### src/rtl/spi_pkg.sv
// Shared types and defaults for the SPI slave receiver.
// Holds the frame width default, FSM state encoding and bit-count type.
// No logic; imported by the top level.
package spi_pkg;

  localparam int WIDTH_DEF = 8;
  localparam int CNT_W     = $clog2(WIDTH_DEF);

  typedef enum logic {
    IDLE   = 1'b0,
    ACTIVE = 1'b1
  } spi_slv_state_t;

  typedef logic [CNT_W-1:0] bitcnt_t;

endpackage

### src/rtl/spi_sync_edge.sv
// Multi-flop synchroniser for one asynchronous input plus rise/fall detection.
// Latency: level valid STAGES cycles after the pin changes; edges are 1-cycle strobes.
// No backpressure: free-running sampler.
module spi_sync_edge #(
  parameter int STAGES = 2
) (
  input  logic clk,
  input  logic rst_n,
  input  logic din,
  output logic level,
  output logic rise,
  output logic fall
);

  logic [STAGES-1:0] sync_q;
  logic              prev_q;

  // Synchroniser chain plus one extra flop holding the previous synchronised level
  always_ff @(posedge clk or negedge rst_n) begin
    if (!rst_n) begin
      sync_q <= '0;
      prev_q <= 1'b0;
    end else begin
      sync_q <= {sync_q[STAGES-2:0], din};
      prev_q <= sync_q[STAGES-1];
    end
  end

  assign level = sync_q[STAGES-1];
  assign rise  = level & ~prev_q;
  assign fall  = ~level & prev_q;

endmodule

### src/rtl/spi_slave_rx.sv
// SPI mode-0 slave: oversampled deserialiser (MSB first) with reply byte shifted on MISO.
// Latency: Ready_o pulses about SYNC_STAGES+2 Clk_i cycles after the last SCLK rise.
// No backpressure: Rcvd_o is overwritten by each completed frame; Ready_o is a 1-cycle strobe.
module spi_slave_rx
  import spi_pkg::*;
#(
  parameter int WIDTH       = WIDTH_DEF,
  parameter int SYNC_STAGES = 2
) (
  input  logic             Clk_i,
  input  logic             Rst_ni,
  input  logic             Sclk_i,
  input  logic             Mosi_i,
  input  logic             Sel_i,
  output logic             Miso_o,
  output logic             MisoEn_o,
  input  logic [WIDTH-1:0] TxBuf_i,
  output logic [WIDTH-1:0] Rcvd_o,
  output logic             Ready_o,
  output logic             Busy_o
);

  localparam int CW = (WIDTH > 1) ? $clog2(WIDTH) : 1;
  localparam logic [CW-1:0] LAST_BIT = CW'(WIDTH - 1);

  spi_slv_state_t    state, state_nxt;
  logic [CW-1:0]     cnt;
  logic [WIDTH-1:0]  rx_sh, tx_sh, rcvd;
  logic              ready, miso, skip_fall;
  logic              armed, warm;
  logic [SYNC_STAGES-1:0] warm_sh;

  logic sclk_rise, sclk_fall, sclk_s_unused;
  logic sel_s, sel_rise, sel_fall;
  logic mosi_s, mosi_rise_unused, mosi_fall_unused;
  logic start, desel;

  spi_sync_edge #(.STAGES(SYNC_STAGES)) u_sync_sclk (
    .clk(Clk_i), .rst_n(Rst_ni), .din(Sclk_i),
    .level(sclk_s_unused), .rise(sclk_rise), .fall(sclk_fall)
  );

  spi_sync_edge #(.STAGES(SYNC_STAGES)) u_sync_sel (
    .clk(Clk_i), .rst_n(Rst_ni), .din(Sel_i),
    .level(sel_s), .rise(sel_rise), .fall(sel_fall)
  );

  spi_sync_edge #(.STAGES(SYNC_STAGES)) u_sync_mosi (
    .clk(Clk_i), .rst_n(Rst_ni), .din(Mosi_i),
    .level(mosi_s), .rise(mosi_rise_unused), .fall(mosi_fall_unused)
  );

  // A select is only honoured once the synchronisers hold real pin values and SEL has
  // been seen low; this ignores a frame that was in flight across a reset.
  assign warm  = warm_sh[SYNC_STAGES-1];
  assign start = sel_rise && armed;
  assign desel = sel_fall || !sel_s;

  // Arming: wait for the sync chain to fill, then for SEL to be observed low
  always_ff @(posedge Clk_i or negedge Rst_ni) begin
    if (!Rst_ni) begin
      warm_sh <= '0;
      armed   <= 1'b0;
    end else begin
      warm_sh <= {warm_sh[SYNC_STAGES-2:0], 1'b1};
      if (warm && !sel_s) armed <= 1'b1;
    end
  end

  // FSM state register
  always_ff @(posedge Clk_i or negedge Rst_ni) begin
    if (!Rst_ni) state <= IDLE;
    else         state <= state_nxt;
  end

  // FSM next-state: deselect always wins over a coincident SCLK edge
  always_comb begin
    state_nxt = state;
    case (state)
      IDLE:    if (start) state_nxt = ACTIVE;
      ACTIVE:  if (desel) state_nxt = IDLE;
      default: state_nxt = IDLE;
    endcase
  end

  // FSM outputs
  always_comb begin
    MisoEn_o = 1'b0;
    Busy_o   = 1'b0;
    if (state == ACTIVE) begin
      MisoEn_o = 1'b1;
      Busy_o   = (cnt != '0);
    end
  end

  // Receive path: sample MOSI on SCLK rise, publish the byte on the last bit
  always_ff @(posedge Clk_i or negedge Rst_ni) begin
    if (!Rst_ni) begin
      cnt   <= '0;
      rx_sh <= '0;
      rcvd  <= '0;
      ready <= 1'b0;
    end else begin
      ready <= 1'b0;
      if (state == IDLE || desel) begin
        cnt <= '0;
      end else if (sclk_rise) begin
        rx_sh <= {rx_sh[WIDTH-2:0], mosi_s};
        if (cnt == LAST_BIT) begin
          cnt   <= '0;
          rcvd  <= {rx_sh[WIDTH-2:0], mosi_s};
          ready <= 1'b1;
        end else begin
          cnt <= cnt + 1'b1;
        end
      end
    end
  end

  // Transmit path: load at select, shift on SCLK fall, reload on the last bit so
  // back-to-back frames present the new MSB without a shift on the trailing fall
  always_ff @(posedge Clk_i or negedge Rst_ni) begin
    if (!Rst_ni) begin
      tx_sh     <= '0;
      miso      <= 1'b0;
      skip_fall <= 1'b0;
    end else if (state == IDLE) begin
      if (start) begin
        tx_sh     <= TxBuf_i;
        miso      <= TxBuf_i[WIDTH-1];
        skip_fall <= 1'b0;
      end
    end else if (!desel) begin
      if (sclk_rise && cnt == LAST_BIT) begin
        tx_sh     <= TxBuf_i;
        miso      <= TxBuf_i[WIDTH-1];
        skip_fall <= 1'b1;
      end else if (sclk_fall) begin
        if (skip_fall) begin
          skip_fall <= 1'b0;
        end else begin
          tx_sh <= {tx_sh[WIDTH-2:0], 1'b0};
          miso  <= tx_sh[WIDTH-2];
        end
      end
    end
  end

  assign Rcvd_o  = rcvd;
  assign Ready_o = ready;
  assign Miso_o  = miso;

endmodule

### config.mk
export PLATFORM = ihp-sg13g2
export DESIGN_NAME = spi_slave_rx
export DESIGN_NICKNAME = d
export VERILOG_FILES = /design/src/rtl/spi_pkg.sv /design/src/rtl/spi_sync_edge.sv /design/src/rtl/spi_slave_rx.sv
export SDC_FILE = /design/constraint.sdc
export NUM_CORES = 1
export LEC_CHECK = 0
export BUFFER_PORTS_ARGS = -buffer_cell sg13g2_buf_2
export CAP_MARGIN = 20
export CORE_MARGIN = 35
export CORE_UTILIZATION = 50
export DETAILED_ROUTE_END_ITERATION = 10
export PLACE_DENSITY = 0.87
export SYNTH_ARGS = -nofsm -noshare
export SYNTH_HDL_FRONTEND = slang
export SYNTH_HIERARCHICAL = 1
export SYNTH_SLANG_ARGS = --single-unit
### constraint.sdc
create_clock -name Clk_i -period 1.3 [get_ports Clk_i]
set_clock_uncertainty 0.2 [all_clocks]
set_input_delay 0.065 -clock Clk_i [delete_from_list [all_inputs] [get_ports Clk_i]]
set_output_delay 0.065 -clock Clk_i [all_outputs]
set_load 0.1 [all_outputs]
* Word level (Yosys, flattened, before mapping)
Index checks and enable logic that the tools add are counted.
** Word-level totals
- Memory bits (writable) :: 0
- Bits in latches :: 0
- Output and inout port bits :: 12
- Register bits after elaboration :: 40
- Bits in read-only memories :: 0
- Memories kept :: 0
- Input port bits :: 13
- Word-level logic and storage cells :: 71
** Operators by class
- Multiply operators :: 0
- Shift-type cells :: 0
- Equality and inequality tests :: 4
- Bitwise logic cells :: 10
- Divide/modulo/power cells :: 0
- Multiplexer cells :: 28
- $add $sub $neg :: 1
- Magnitude comparators :: 0
- Reduce and logical (&&, ||, !) cells :: 13
** Operators with widths (number)
- 2-to-1 mux 7 bit :: 6
- 2-to-1 mux 1 bit :: 18
- 2-to-1 mux 3 bit :: 3
- inverter 1 bit :: 6
- AND reduction 3 bit :: 2
- bitwise AND 1 bit :: 4
- AND reduction 4 bit :: 1
- nonzero test 2 bit :: 2
- adder 3 x 1 -> 3 bit, second input constant :: 1
- equality test 3 bit, second input constant :: 1
- logical AND 1 bit :: 3
- inequality test 3 x 1 -> 1 bit, second input constant :: 1
- inequality test 3 x 2 -> 1 bit, second input constant :: 1
- nonzero test 3 bit :: 1
- logical OR 1 bit :: 2
- inequality test 2 bit, second input constant :: 1
- one-hot mux 1 bit (2 select lines) :: 1
- AND reduction 2 bit :: 1
- zero test 1 bit :: 1

* Depth between registers and ports, before layout
Gate-level depths: netlist (run 1).
- Depth after elaboration :: 6
- Mapped depth :: 7
- Mapped depth without buffers :: 5

* Hierarchy
Netlist (run 1), hierarchy kept.
** By module, submodules not included
- spi_slave_rx :: sequential area each 1567.6 sq um, area each 2480.3 sq um, cells each 113, times used 1
- spi_sync_edge :: sequential area each 147.0 sq um, area each 165.1 sq um, cells each 5, times used 3

* Worst setup path after synthesis (run 1)
No wires, ideal clock.
- Kind :: flip-flop to flip-flop
- From :: register state
- To :: register rcvd[0] (netlist: Rcvd_o[0])
- Library setup time :: 0.126 ns
- Setup slack :: -0.302 ns
- Cell stages (with the launch flop) :: 6
- Period minus slack after synthesis :: 1.602 ns
- Data required time :: 0.974 ns
- Buffers on the path :: 2
- Arrival time :: 1.276 ns
- Cells stage by stage :: dfrbpq_1 -> nand3b_1 -> buf_4 -> nor3_2 -> buf_8 -> mux2_1
** Between the ends
- Word-level cells in the longest chain between the ends :: 4
** RTL lines
- from (decl) :: line spi_slave_rx.sv:26 : spi_slv_state_t state, state_nxt;
- from (signal assigned) :: line spi_slave_rx.sv:73 : else state <= state_nxt;
- inverter 1 bit
- logical OR 1 bit :: line spi_slave_rx.sv:105 : if (state == IDLE || desel) begin
- inverter 1 bit (no line)
- AND reduction 3 bit (no line)
- to (signal assigned) :: line spi_slave_rx.sv:111 : rcvd <= {rx_sh[WIDTH-2:0], mosi_s};
- to (decl) :: line spi_slave_rx.sv:28 : logic [WIDTH-1:0] rx_sh, tx_sh, rcvd;
No other way between the ends.
A chain may end at the register's enable or synchronous reset.

* Worst setup path in the final report (run 1)
- From :: register u_sync_sel.sync_q[1]
- To :: register tx_sh[3]
** Between the ends
- Word-level cells in the longest chain between the ends :: 5
- Elaborated cells on any way between the ends :: 9
- Those cells by class :: eq/ne (1); bitwise (3); reduce/logical (5)
** RTL lines
- from (decl) :: line spi_sync_edge.sv:15 : logic [STAGES-1:0] sync_q;
- from (signal assigned) :: line spi_sync_edge.sv:24 : sync_q <= {sync_q[STAGES-2:0], din};
- inverter 1 bit :: line spi_sync_edge.sv:31 : assign fall = ~level & prev_q;
- bitwise AND 1 bit :: line spi_sync_edge.sv:31
- via sel_fall :: line spi_slave_rx.sv:34 : logic sel_s, sel_rise, sel_fall;
- logical OR 1 bit :: line spi_slave_rx.sv:57 : assign desel = sel_fall || !sel_s;
- inequality test 2 bit (no line)
- AND reduction 4 bit (no line)
- to (signal assigned) :: line spi_slave_rx.sv:129 : tx_sh <= TxBuf_i;
- to (signal assigned) :: line spi_slave_rx.sv:135 : tx_sh <= TxBuf_i;
- to (signal assigned) :: line spi_slave_rx.sv:142 : tx_sh <= {tx_sh[WIDTH-2:0], 1'b0};
- to (decl) :: line spi_slave_rx.sv:28
The timed path passes the listed nets, and every way through them passes these cells.

==> results of run 1 <==
-- cell type report --
cell class                 count  area (µm²)  area share, %
clock buffer                  16         181           4.98
inverter                       3        16.3          0.448
multi-input combinational     76         875           24.0
sequential                    40        1960           53.8
tie                            1        7.26          0.199
timing repair buffer          55         602           16.5
-- report_power, final --
part	total, mW	switching [mW]	internal [mW]
Clock	0.586	0.272	0.314
Sequential	1.81	0.0394	1.77
Combinational	0.188	0.103	0.0845
-- registers in the layout (all words and copies together), names as in the netlist --
| name | flops |
|---|---|
| Rcvd_o | 8 |
| rx_sh | 7 |
| tx_sh | 7 |
| cnt | 3 |
| u_sync_mosi/sync_q | 2 |
| u_sync_sclk/sync_q | 2 |
| u_sync_sel/sync_q | 2 |
| warm_sh | 2 |
| Miso_o | 1 |
| Ready_o | 1 |
| armed | 1 |
| skip_fall | 1 |
| state | 1 |
| u_sync_sclk/prev_q | 1 |
| u_sync_sel/prev_q | 1 |
-- worst register-to-register path: stages, from the launching register on --
cell,delay [ns]
dfrbpq_1,0.22
nor2b_1,0.05
nand3b_1,0.14
buf_2,0.15
nor4_2,0.13
buf_2,0.14
nand2_1,0.07
nand3_1,0.04
-- routing by layer --
| metal | vias up | routed length [µm] | GRT usage [%] |
|---|---|---|---|
| Metal5 | - | 0 | 0 |
| Metal1 | 591 | - | - |
| Metal4 | 0 | 108 | 0 |
| Metal2 | 507 | 3030 | 8.66 |
| Metal3 | 27 | 2160 | 5.09 |
-- path summary, 6_finish.rpt --
kind / startpoint / end / slack [ns] / cells past startpoint
max in group asynchronous: Rst_ni / Miso_o$_DFFE_PN0P_ / 0.37 / 3
worst max register to register: u_sync_sel/sync_q[1]$_DFF_PN0_ / tx_sh[3]$_DFFE_PN0P_ / 0.04 / 7
worst min-delay path: u_sync_sel/sync_q[0]$_DFF_PN0_ / u_sync_sel/sync_q[1]$_DFF_PN0_ / -0.002 / 0
min in group asynchronous: Rst_ni / Rcvd_o[7]$_DFFE_PN0P_ / 0.24 / 2
worst max-delay path: u_sync_sel/sync_q[1]$_DFF_PN0_ / tx_sh[3]$_DFFE_PN0P_ / 0.04 / 7
worst min register to register: u_sync_sel/sync_q[0]$_DFF_PN0_ / u_sync_sel/sync_q[1]$_DFF_PN0_ / -0.002 / 0
-- metrics by stage --
step                      setup WS, ns  instances
after floorplan                 -0.107        125
after global placement          0.0548        158
after detailed placement       -0.0122        158
after CTS                       0.0101        188
after global routing          -0.00380        191
final                           0.0403        191
-- what timing repair did --
| action | 4_1_cts | 5_1_grt |
|---|---|---|
| resized for setup | 0 | 5 |
| setup buffers | 0 | 3 |
| pin swaps | 1 | 2 |
| hold endpoints to repair | 14 | 0 |
| setup endpoints to repair | 7 | 21 |
| hold buffers | 14 | 0 |
==> results by group, run 1 <==
Run status
  – Run status: finished, violations left
  – Failing checks: hold timing

Drt
  – ANT nets after route: 0
  – Via total after detailed routing: 1125
  – Drt via density: 5.89
  – WL/cell: 27.8 µm
  – WL final: 5.30 mm
  – Iter 0 DRT Violations: 38
  – Drc violations: 0
  – DRT Pass-1 Iters: 4

Clocking
  – H-tree levels: 3
  – CTS clk-pin slew, worst paths: 0.04 ns
  – Worst-Skew Late Latency: 0.22 ns
  – Clk root buf: buf_4
  – Cts bufs inserted: 9
  – CTS tree: built
  – Bufs on Longest Clock Path: 2
  – Clock sink count: 40

Worst setup path
  – Critical Path RT: 1.20 ns
  – Critical Path Fanout Max: 7
  – Crit Path Class: register to register
  – Most frequent CP cell: buf_2
  – Worst path max stage delay: 0.22 ns
  – Worst setup EP type: register
  – Nature of the critical path startpoint: register
  – Worst-path cell chain: nor2b_1, nand3b_1, buf_2, nor4_2, buf_2, nand2_1, nand3_1
  – Family with the most delay on the worst path: simple AND/OR/NAND/NOR gates
  – Worst path slowest cell: dfrbpq_1
  – Buffers & Inverters on Critical Path: 2
  – Data arrival time of the critical path: 1.16 ns

Floorplan
  – I/O pins: 25
  – DIE AREA: 21400 µm²
  – Core area: 5450 µm²
  – Die X-Extent: 146 µm
  – Initial Util: 53.4%
  – Die height: 146 µm
  – Rows: 19
  – Taps Inserted: 0

Power
  – Power density over cell area: 709 nW/µm²
  – Final Total Pwr: 2.58 mW
  – Maximum VDD drop: 9.20 mV
  – Pleak: 138 nW

Global route
  – Overall Global Routing Usage: 3.34%
  – Antenna violations before repair: 0
  – Global-route wire length before repair: 7.97 mm
  – Largest net degree at the start of global routing: 9
  – Vias in the first global route: 1143
  – GRT overflow: 0

Finish
  – Fill cells: 254
  – Ratio of cells with drive above 1 in the final layout: 24.6%
  – Nets@finish: 199
  – Design Area, Final: 3640 µm²
  – Most common cell after layout, fill and taps aside: dfrbpq_1
  – Most frequent cells in the layout: dfrbpq_1 (39), buf_2 (29), nand3_1 (17), buf_1 (17), mux2_1 (15)
  – Area Overhead vs Synth: 25.3%
  – Util after Layout: 66.9%
  – Diode count: 0

STA
  – Setup_tns: 0 ns
  – Slew Viols, Final: 0
  – Max-fanout violation count: 0
  – Worst slew pin tran: 0.224 ns
  – Slew headroom: 91.1%
  – Endpoints failing hold: 1
  – Crit share post-route: 96.9%
  – Max Freq: 794 MHz
  – Min cycle time layout: 1.26 ns
  – Final setup viols: 0
  – Hold slack: -0.00206 ns

Synthesis
  – Avg Inst Size Synth: 23.3 µm²
  – Mapped cell area: 2910 µm²
  – Syn nets: 138
  – Post-Syn Instances: 125
  – Synth warn: 6

Flow run
  – MaxCap Viol Count: 0

Placement
  – RePlAce Congestion: 0.502
  – Placed cell area: 3180 µm²
  – Hpwl dp: 3.92 mm
  – I/O Buffers: 24

Min path
  – Hold Crit Class: register to register
Power figures use the tool's default switching activity.
==> run 2: changes to the inputs <==
--- a/config.mk
+++ b/config.mk
@@ -5,12 +5,14 @@
 export SDC_FILE = /design/constraint.sdc
 export NUM_CORES = 1
 export LEC_CHECK = 0
+export ABC_CLOCK_PERIOD_IN_PS = 1300
 export BUFFER_PORTS_ARGS = -buffer_cell sg13g2_buf_2
 export CAP_MARGIN = 20
-export CORE_MARGIN = 35
+export CORE_MARGIN = 20
 export CORE_UTILIZATION = 50
 export DETAILED_ROUTE_END_ITERATION = 10
 export PLACE_DENSITY = 0.87
+export SLEW_MARGIN = 20
 export SYNTH_ARGS = -nofsm -noshare
 export SYNTH_HDL_FRONTEND = slang
 export SYNTH_HIERARCHICAL = 1
==> run 2 against run 1 <==
Compared with the run above:
- the flow still finishes with violations (hold timing)
- die area down 37%
- routed wire length down 5.8%
- power up 1.0%
- flip-flop and latch count unchanged
- worst setup slack better by 0.0023 ns
- combinational power about the same
- non-clock buffer count down 1
- register-to-register slack about the same
- final area down 0.70%
- largest cell class unchanged
- highest routed layer unchanged
==> results by group, run 2 (same netlist as run 1, synthesis figures left out) <==
STA
  – Max Freq: 795 MHz (was 794 MHz)
  – Slew headroom: 91.0% (was 91.1%)
  – Slack of the critical path: 0.0426 ns (was 0.0403 ns)
  – Slew Viols, Final: 0 (unchanged)
  – Endpoints failing hold: 2 (was 1)
  – Max-fanout violation count: 0 (unchanged)
  – Min cycle time layout: 1.26 ns (about the same)
  – Crit share post-route: 96.7% (was 96.9%)
  – Hold slack: -0.000731 ns (was -0.00206 ns)
  – Worst slew pin tran: 0.225 ns (was 0.224 ns)
  – Final setup viols: 0 (unchanged)

Drt
  – Metal3 WL post-DR: 2.00 mm (was 2.16 mm)
  – Drc violations: 0 (unchanged)
  – Via total after detailed routing: 1157 (was 1125)
  – Drt via density: 6.09 (was 5.89)
  – WL/cell: 26.3 µm (was 27.8 µm)
  – Metal2 wire length: 2.75 mm (was 3.03 mm)
  – Routed length on Metal4: 242 µm (was 108 µm)
  – Iter 0 DRT Violations: 106 (was 38)
  – WL final: 5.00 mm (was 5.30 mm)
  – ANT nets after route: 0 (unchanged)
  – DRT Pass-1 Iters: 4 (unchanged)

Power
  – Maximum VDD drop: 6.98 mV (was 9.20 mV)
  – Power density over cell area: 721 nW/µm² (was 709 nW/µm²)
  – Pleak: 141 nW (was 138 nW)

Worst setup path
  – Worst-path cell chain: nor2b_2, nand4_1, a21o_1, nand3_1, nand3_1 (was nor2b_1, nand3b_1, buf_2, nor4_2, buf_2, nand2_1, nand3_1)
  – Most frequent CP cell: nand3_1 (was buf_2)
  – Reg-to-Reg Start: u_sync_sclk/sync_q[1]$_DFF_PN0_ (was u_sync_sel/sync_q[1]$_DFF_PN0_)
  – Critical Path Fanout Max: 8 (was 7)
  – R2r setup slk: 0.04 ns (about the same)
  – Critical Path RT: 1.20 ns (about the same)
  – Data arrival time of the critical path: 1.15 ns (was 1.16 ns)
  – Crit Path Class: register to register (unchanged)
  – FF-to-FF path depth: 5 (was 7)
  – Nature of the critical path startpoint: register (unchanged)
  – Worst setup EP type: register (unchanged)
  – Worst path max stage delay: 0.23 ns (was 0.22 ns)
  – Worst r2r dst: tx_sh[5]$_DFFE_PN0P_ (was tx_sh[3]$_DFFE_PN0P_)
  – Worst path slowest cell: a21o_1 (was dfrbpq_1)

Placement
  – I/O Buffers: 24 (unchanged)
  – Setup WS pre-CTS: -0.0384 ns (was -0.0122 ns)
  – Hpwl dp: 3.37 mm (was 3.92 mm)
  – Inst Count DP: 158 (unchanged)
  – Placed cell area: 3180 µm² (unchanged)
  – RePlAce Congestion: 0.541 (was 0.502)

Finish
  – Multi-input gate area: 873 µm² (was 875 µm²)
  – Util after Layout: 66.4% (was 66.9%)
  – Area Overhead vs Synth: 24.4% (was 25.3%)
  – Design Area, Final: 3620 µm² (was 3640 µm²)
  – Storage cell area: 1970 µm² (was 1960 µm²)
  – Most common cell after layout, fill and taps aside: dfrbpq_1 (unchanged)
  – Non-Filler Instances: 190 (was 191)
  – Max reg flops: 8 (unchanged)
  – Most frequent cells in the layout: dfrbpq_1 (37), buf_2 (28), buf_1 (19) (was dfrbpq_1 (39), buf_2 (29), nand3_1 (17), buf_1 (17), mux2_1 (15))
  – Nets@finish: 198 (was 199)
  – Fill cells: 250 (was 254)
  – Ratio of cells with drive above 1 in the final layout: 24.7% (was 24.6%)
  – Diode count: 0 (unchanged)

Floorplan
  – Taps Inserted: 0 (unchanged)
  – Die height: 116 µm (was 146 µm)
  – Rows: 19 (unchanged)
  – Initial Util: 53.4% (unchanged)
  – I/O pins: 25 (unchanged)
  – DIE AREA: 13500 µm² (was 21400 µm²)
  – Die X-Extent: 116 µm (was 146 µm)
  – Core area: 5450 µm² (unchanged)

Clocking
  – CTS tree: built (unchanged)
  – Clk root buf: buf_4 (unchanged)
  – Worst-Skew Late Latency: 0.23 ns (was 0.22 ns)
  – CTS clk-pin slew, worst paths: 0.04 ns (about the same)
  – Bufs on Longest Clock Path: 2 (unchanged)
  – Clock sink count: 40 (unchanged)
  – H-tree levels: 3 (unchanged)
  – Cts bufs inserted: 9 (unchanged)

Global route
  – Antenna violations before repair: 0 (unchanged)
  – GRT overflow: 0 (unchanged)
  – Overall Global Routing Usage: 5.36% (was 3.34%)
  – Vias in the first global route: 1179 (was 1143)
  – Global-route wire length before repair: 7.78 mm (was 7.97 mm)
  – Largest net degree at the start of global routing: 9 (unchanged)

Run status
  – Failing checks: hold timing (unchanged)
  – Run status: finished, violations left (unchanged)

Min path
  – Worst Hold Depth: 0 (unchanged)
  – Hold Crit Class: register to register (unchanged)
  – Worst Hold Path EP: u_sync_sel/sync_q[1]$_DFF_PN0_ (unchanged)
  – HP Start: u_sync_sel/sync_q[0]$_DFF_PN0_ (unchanged)

Flow run
  – MaxCap Viol Count: 0 (unchanged)
## run 2: cell count changes in the layout (fill, tap and decap cells not counted)
| cell | delta |
|---|---|
| a21o_1 | +1 |
| dfrbpq_1 | -2 |
| buf_2 | -1 |
| a21o_2 | -1 |
| dfrbpq_2 | +2 |
| buf_1 | +2 |
| dlygate4sd3_1 | -2 |
## run 2: worst max path at each step
stage,from,to,slack [ns]
after floorplan,state$_DFF_PN0_,Rcvd_o[0]$_DFFE_PN0P_,-0.11
after global placement,u_sync_sel/sync_q[1]$_DFF_PN0_,tx_sh[2]$_DFFE_PN0P_,0.05
after detailed placement,u_sync_sel/sync_q[1]$_DFF_PN0_,Miso_o$_DFFE_PN0P_,-0.04
after CTS,u_sync_sel/sync_q[1]$_DFF_PN0_,rx_sh[1]$_DFFE_PN0P_,0.01
after global routing,u_sync_sel/prev_q$_DFF_PN0_,tx_sh[4]$_DFFE_PN0P_,-0.02
final,u_sync_sclk/sync_q[1]$_DFF_PN0_,tx_sh[5]$_DFFE_PN0P_,0.04
## run 2: worst max-delay path, delay by kind of cell (launching register included)
kind | cells | cell delay [ns]
simple gates | 4 | 0.49
compound gates | 1 | 0.23
flops | 1 | 0.20
## run 2: power by group
part / switching, mW / internal [mW] / total (mW)
Combinational: 0.106 / 0.0827 / 0.189
Sequential: 0.0400 / 1.77 / 1.81
Clock: 0.296 / 0.314 / 0.610
## run 2: per-stage QoR
step           power, mW  TNS, ns
2_1_floorplan       1.92   -0.871
3_3_place_gp        1.97        0
3_5_place_dp        1.99   -0.176
4_1_cts             2.61        0
5_1_grt             2.69  -0.0571
6_report            2.61        0
## run 2: final cells by class
class                      count  area share [%]
clock buffer                  16            5.02
inverter                       3           0.451
multi-input combinational     76            24.1
sequential                    40            54.3
tie                            1           0.201
timing repair buffer          54            15.9
## run 2: repair_timing
action / in CTS / in global routing
endpoints found under the hold margin: 13 / 0
hold buffers: 12 / 0
resized for setup: 1 / 5
setup buffers: 1 / 3
pin swaps: 1 / 1
endpoints found under the setup margin: 7 / 15
## run 2: per-layer routing
metal | vias up | global-route usage (%) | part of all wire, %
Metal1 | 587 | - | -
Metal2 | 528 | 14.9 | 55
Metal3 | 42 | 7.50 | 40
Metal4 | 0 | 0 | 4.8
Metal5 | - | 0 | 0
==> run 3: changes to the inputs <==
--- a/config.mk
+++ b/config.mk
@@ -9,11 +9,10 @@
 export BUFFER_PORTS_ARGS = -buffer_cell sg13g2_buf_2
 export CAP_MARGIN = 20
 export CORE_MARGIN = 20
-export CORE_UTILIZATION = 50
+export CORE_UTILIZATION = 49
 export DETAILED_ROUTE_END_ITERATION = 10
-export PLACE_DENSITY = 0.87
+export PLACE_DENSITY = 0.86
 export SLEW_MARGIN = 20
 export SYNTH_ARGS = -nofsm -noshare
 export SYNTH_HDL_FRONTEND = slang
-export SYNTH_HIERARCHICAL = 1
 export SYNTH_SLANG_ARGS = --single-unit
==> run 3 against run 2 <==
Compared with the run above:
- the flow still finishes with violations (hold timing)
- final area decreased by 0.30%
- maximum frequency increased by 0.24%
- final cell count increased by 2.1%
- sequential share of layout area increased by 0.11 points
- clock power decreased by 3.8%
- hold slack about the same
- register-to-register slack about the same
- worst setup slack improved by 0.0030 ns
- critical path type unchanged
==> results by group, run 3 <==
Run status
  – Run status: finished, violations left (unchanged)
  – Failing checks: hold timing (unchanged)

Finish
  – Fill cells: 247 (was 250)
  – Nets@finish: 202 (was 198)
  – Most common cell after layout, fill and taps aside: dfrbpq_1 (unchanged)
  – Non-Filler Instances: 194 (was 190)
  – Area Overhead vs Synth: 24.6% (was 24.4%)
  – Most frequent cells in the layout: dfrbpq_1 (38), buf_2 (27), buf_1 (21) (was dfrbpq_1 (37), buf_2 (28), buf_1 (19))
  – Max reg flops: 8 (unchanged)
  – Ratio of cells with drive above 1 in the final layout: 23.2% (was 24.7%)
  – Diode count: 0 (unchanged)

Drt
  – Drt via density: 5.82 (was 6.09)
  – WL final: 4.78 mm (was 5.00 mm)
  – WL/cell: 24.6 µm (was 26.3 µm)
  – ANT nets after route: 0 (unchanged)
  – Iter 0 DRT Violations: 74 (was 106)
  – Routed length on Metal4: 213 µm (was 242 µm)
  – Metal2 wire length: 2.70 mm (was 2.75 mm)
  – Drc violations: 0 (unchanged)
  – Via total after detailed routing: 1129 (was 1157)
  – Metal3 WL post-DR: 1.86 mm (was 2.00 mm)
  – DRT Pass-1 Iters: 4 (unchanged)

Worst setup path
  – Worst-path cell chain: nor2b_2, nand4_1, a21o_2, a221oi_1 (was nor2b_2, nand4_1, a21o_1, nand3_1, nand3_1)
  – Buffers & Inverters on Critical Path: 0 (unchanged)
  – FF-to-FF path depth: 4 (was 5)
  – Critical Path Fanout Max: 7 (was 8)
  – Crit Path Class: register to register (unchanged)
  – Data arrival time of the critical path: 1.13 ns (was 1.15 ns)
  – Worst path max stage delay: 0.23 ns (about the same)
  – Critical Path Stages: 4 (was 5)
  – Worst setup EP type: register (unchanged)
  – Worst path slowest cell: a21o_2 (was a21o_1)
  – Worst setup path start: u_sync_sclk.sync_q[1]$_DFF_PN0_ (was u_sync_sclk/sync_q[1]$_DFF_PN0_)
  – Reg-to-Reg Start: u_sync_sclk.sync_q[1]$_DFF_PN0_ (was u_sync_sclk/sync_q[1]$_DFF_PN0_)
  – Nature of the critical path startpoint: register (unchanged)
  – Critical Path RT: 1.18 ns (was 1.20 ns)
  – Family with the most delay on the worst path: compound AO/OA/AOI/OAI gates (was simple AND/OR/NAND/NOR gates)
  – R2r setup slk: 0.05 ns (was 0.04 ns)

Min path
  – Hold Crit Class: register to register (unchanged)
  – Worst Hold Depth: 0 (unchanged)
  – HP Start: u_sync_sclk.sync_q[0]$_DFF_PN0_ (was u_sync_sel/sync_q[0]$_DFF_PN0_)

Synthesis
  – Synth top area share: 67.7%
  – Avg Inst Size Synth: 22.6 µm² (was 23.3 µm²)
  – Synth warn: 1 (was 6)
  – Most frequent cells after synthesis: dfrbpq_1 (40), inv_1 (20), mux2_1 (15), nor2_1 (9), a221oi_1 (7)
  – Post-Syn Instances: 128 (was 125)
  – Synth Register Bits: 40
  – Ys flop type: dfrbpq_1
  – Register area share after synthesis: 67.7%
  – Yosys top cell by area: dfrbpq_1
  – Syn nets: 141 (was 138)
  – Top cells by area, synth: dfrbpq_1 (68%), mux2_1 (9.4%), inv_1 (3.8%)
  – Post-synthesis cell type count: 26
  – Mapped cell area: 2890 µm² (was 2910 µm²)
  – Cell with the most instances after synthesis: dfrbpq_1

STA
  – Final setup viols: 0 (unchanged)
  – Crit share post-route: 96.5% (was 96.7%)
  – Min cycle time layout: 1.25 ns (was 1.26 ns)
  – Slew Viols, Final: 0 (unchanged)
  – Hold slack: -0.000981 ns (was -0.000731 ns)
  – Max Freq: 797 MHz (was 795 MHz)
  – Max-fanout violation count: 0 (unchanged)
  – Worst slew pin tran: 0.241 ns (was 0.225 ns)
  – Unrepaired setup endpoints after global routing: yes
  – Slew headroom: 90.4% (was 91.0%)
  – Endpoints failing hold: 3 (was 2)

Placement
  – Hpwl dp: 3.38 mm (was 3.37 mm)
  – RePlAce Congestion: 0.487 (was 0.541)
  – Inst Count DP: 162 (was 158)
  – I/O Buffers: 24 (unchanged)

Clocking
  – H-tree levels: 3 (unchanged)
  – Clk root buf: buf_4 (unchanged)
  – Cts bufs inserted: 9 (unchanged)
  – CTS clk-pin slew, worst paths: 0.04 ns (about the same)
  – Worst-Skew Late Latency: 0.22 ns (was 0.23 ns)
  – CTS tree: built (unchanged)
  – Bufs on Longest Clock Path: 2 (unchanged)
  – Clock sink count: 40 (unchanged)

Floorplan
  – Die height: 117 µm (was 116 µm)
  – Initial Util: 52.8% (was 53.4%)
  – Taps Inserted: 0 (unchanged)
  – Die X-Extent: 117 µm (was 116 µm)
  – I/O pins: 25 (unchanged)
  – DIE AREA: 13700 µm² (was 13500 µm²)
  – Core area: 5480 µm² (was 5450 µm²)
  – Rows: 19 (unchanged)

Global route
  – Antenna violations before repair: 0 (unchanged)
  – Vias in the first global route: 1180 (was 1179)
  – Global-route wire length before repair: 7.59 mm (was 7.78 mm)
  – Largest net degree at the start of global routing: 9 (unchanged)
  – GR Layer Usage Metal2: 14.4% (was 14.9%)
  – Grt Metal3 use: 7.01% (was 7.50%)
  – Metal4 usage: 0.241% (was 0%)
  – Overall Global Routing Usage: 5.16% (was 5.36%)
  – Busiest grt layer: Metal2 (unchanged)
  – GRT overflow: 0 (unchanged)

Flow run
  – MaxCap Viol Count: 0 (unchanged)

Power
  – Final Total Pwr: 2.56 mW (was 2.61 mW)
  – Pleak: 143 nW (was 141 nW)
  – Maximum VDD drop: 3.80 mV (was 6.98 mV)
  – Power density over cell area: 709 nW/µm² (was 721 nW/µm²)
[run 3: cell types whose count changed in the layout (fill, tap and decap cells not counted), moves of 4 or more]
cell / change
nor2_1: +5
inv_1: +17
o21ai_1: -7
a21oi_1: +4
nand3_1: -17
a221oi_1: +7
nand2_1: -8
[run 3: through the flow]
step / hold slack (ns) / TNS, ns / instance area (µm²) / utilization, % / setup WS, ns
floorplan: -0.103 / 0 / 2900 / - / 0.0493
global placement: -0.0441 / 0 / 3190 / 58.1 / 0.0974
detailed placement: -0.0439 / 0 / 3190 / 58.1 / 0.0236
CTS: 0.00167 / 0 / 3570 / 65.0 / 0.0131
global route: 0.00404 / -0.110 / 3610 / 65.8 / -0.0623
finish: -0.000981 / 0 / 3610 / 65.8 / 0.0456
[run 3: power by group]
part	total (mW)	internal [mW]	switching, mW
Clock	0.587	0.314	0.273
Combinational	0.178	0.0832	0.0947
Sequential	1.79	1.75	0.0383
[run 3: path summary, 6_finish.rpt]
| path | end |
|---|---|
| max | tx_sh[3]$_DFFE_PN0P_ |
| min | u_sync_sclk.sync_q[1]$_DFF_PN0_ |
| max reg2reg | tx_sh[3]$_DFFE_PN0P_ |
| min reg2reg | u_sync_sclk.sync_q[1]$_DFF_PN0_ |
| max in group asynchronous | u_sync_sel.sync_q[1]$_DFF_PN0_ |
| min in group asynchronous | cnt[0]$_DFFE_PN0P_ |
[run 3: layer usage]
| metal | vias up | share of wire, % |
|---|---|---|
| Metal3 | 32 | 39 |
| Metal5 | - | 0 |
| Metal4 | 0 | 4.5 |
| Metal2 | 500 | 57 |
| Metal1 | 597 | - |
[run 3: area by class of cell]
cell class	count	area, µm²	area share (%)
sequential	40	1960	54.4
multi-input combinational	63	789	21.9
timing repair buffer	54	557	15.4
clock buffer	16	181	5.03
inverter	20	109	3.02
tie	1	7.26	0.201
[run 3: logic make-up after synthesis]
| kind of cell | share of synthesized area [%] |
|---|---|
| flip-flops | 67.7 |
| AND/OR/NAND/NOR | 9.40 |
| buffers and inverters | 5.14 |
| AO/OA/AOI/OAI | 7.08 |
| multiplexers | 9.40 |
| XOR/XNOR | 1.00 |
| other | 0.251 |
[run 3: repair_timing]
action	4_1_cts	5_1_grt
setup buffers	0	4
hold endpoints to repair	14	0
gates resized for setup	1	5
hold buffers	12	0
pin swaps	0	3
setup endpoints to repair	1	16
cloned	0	0
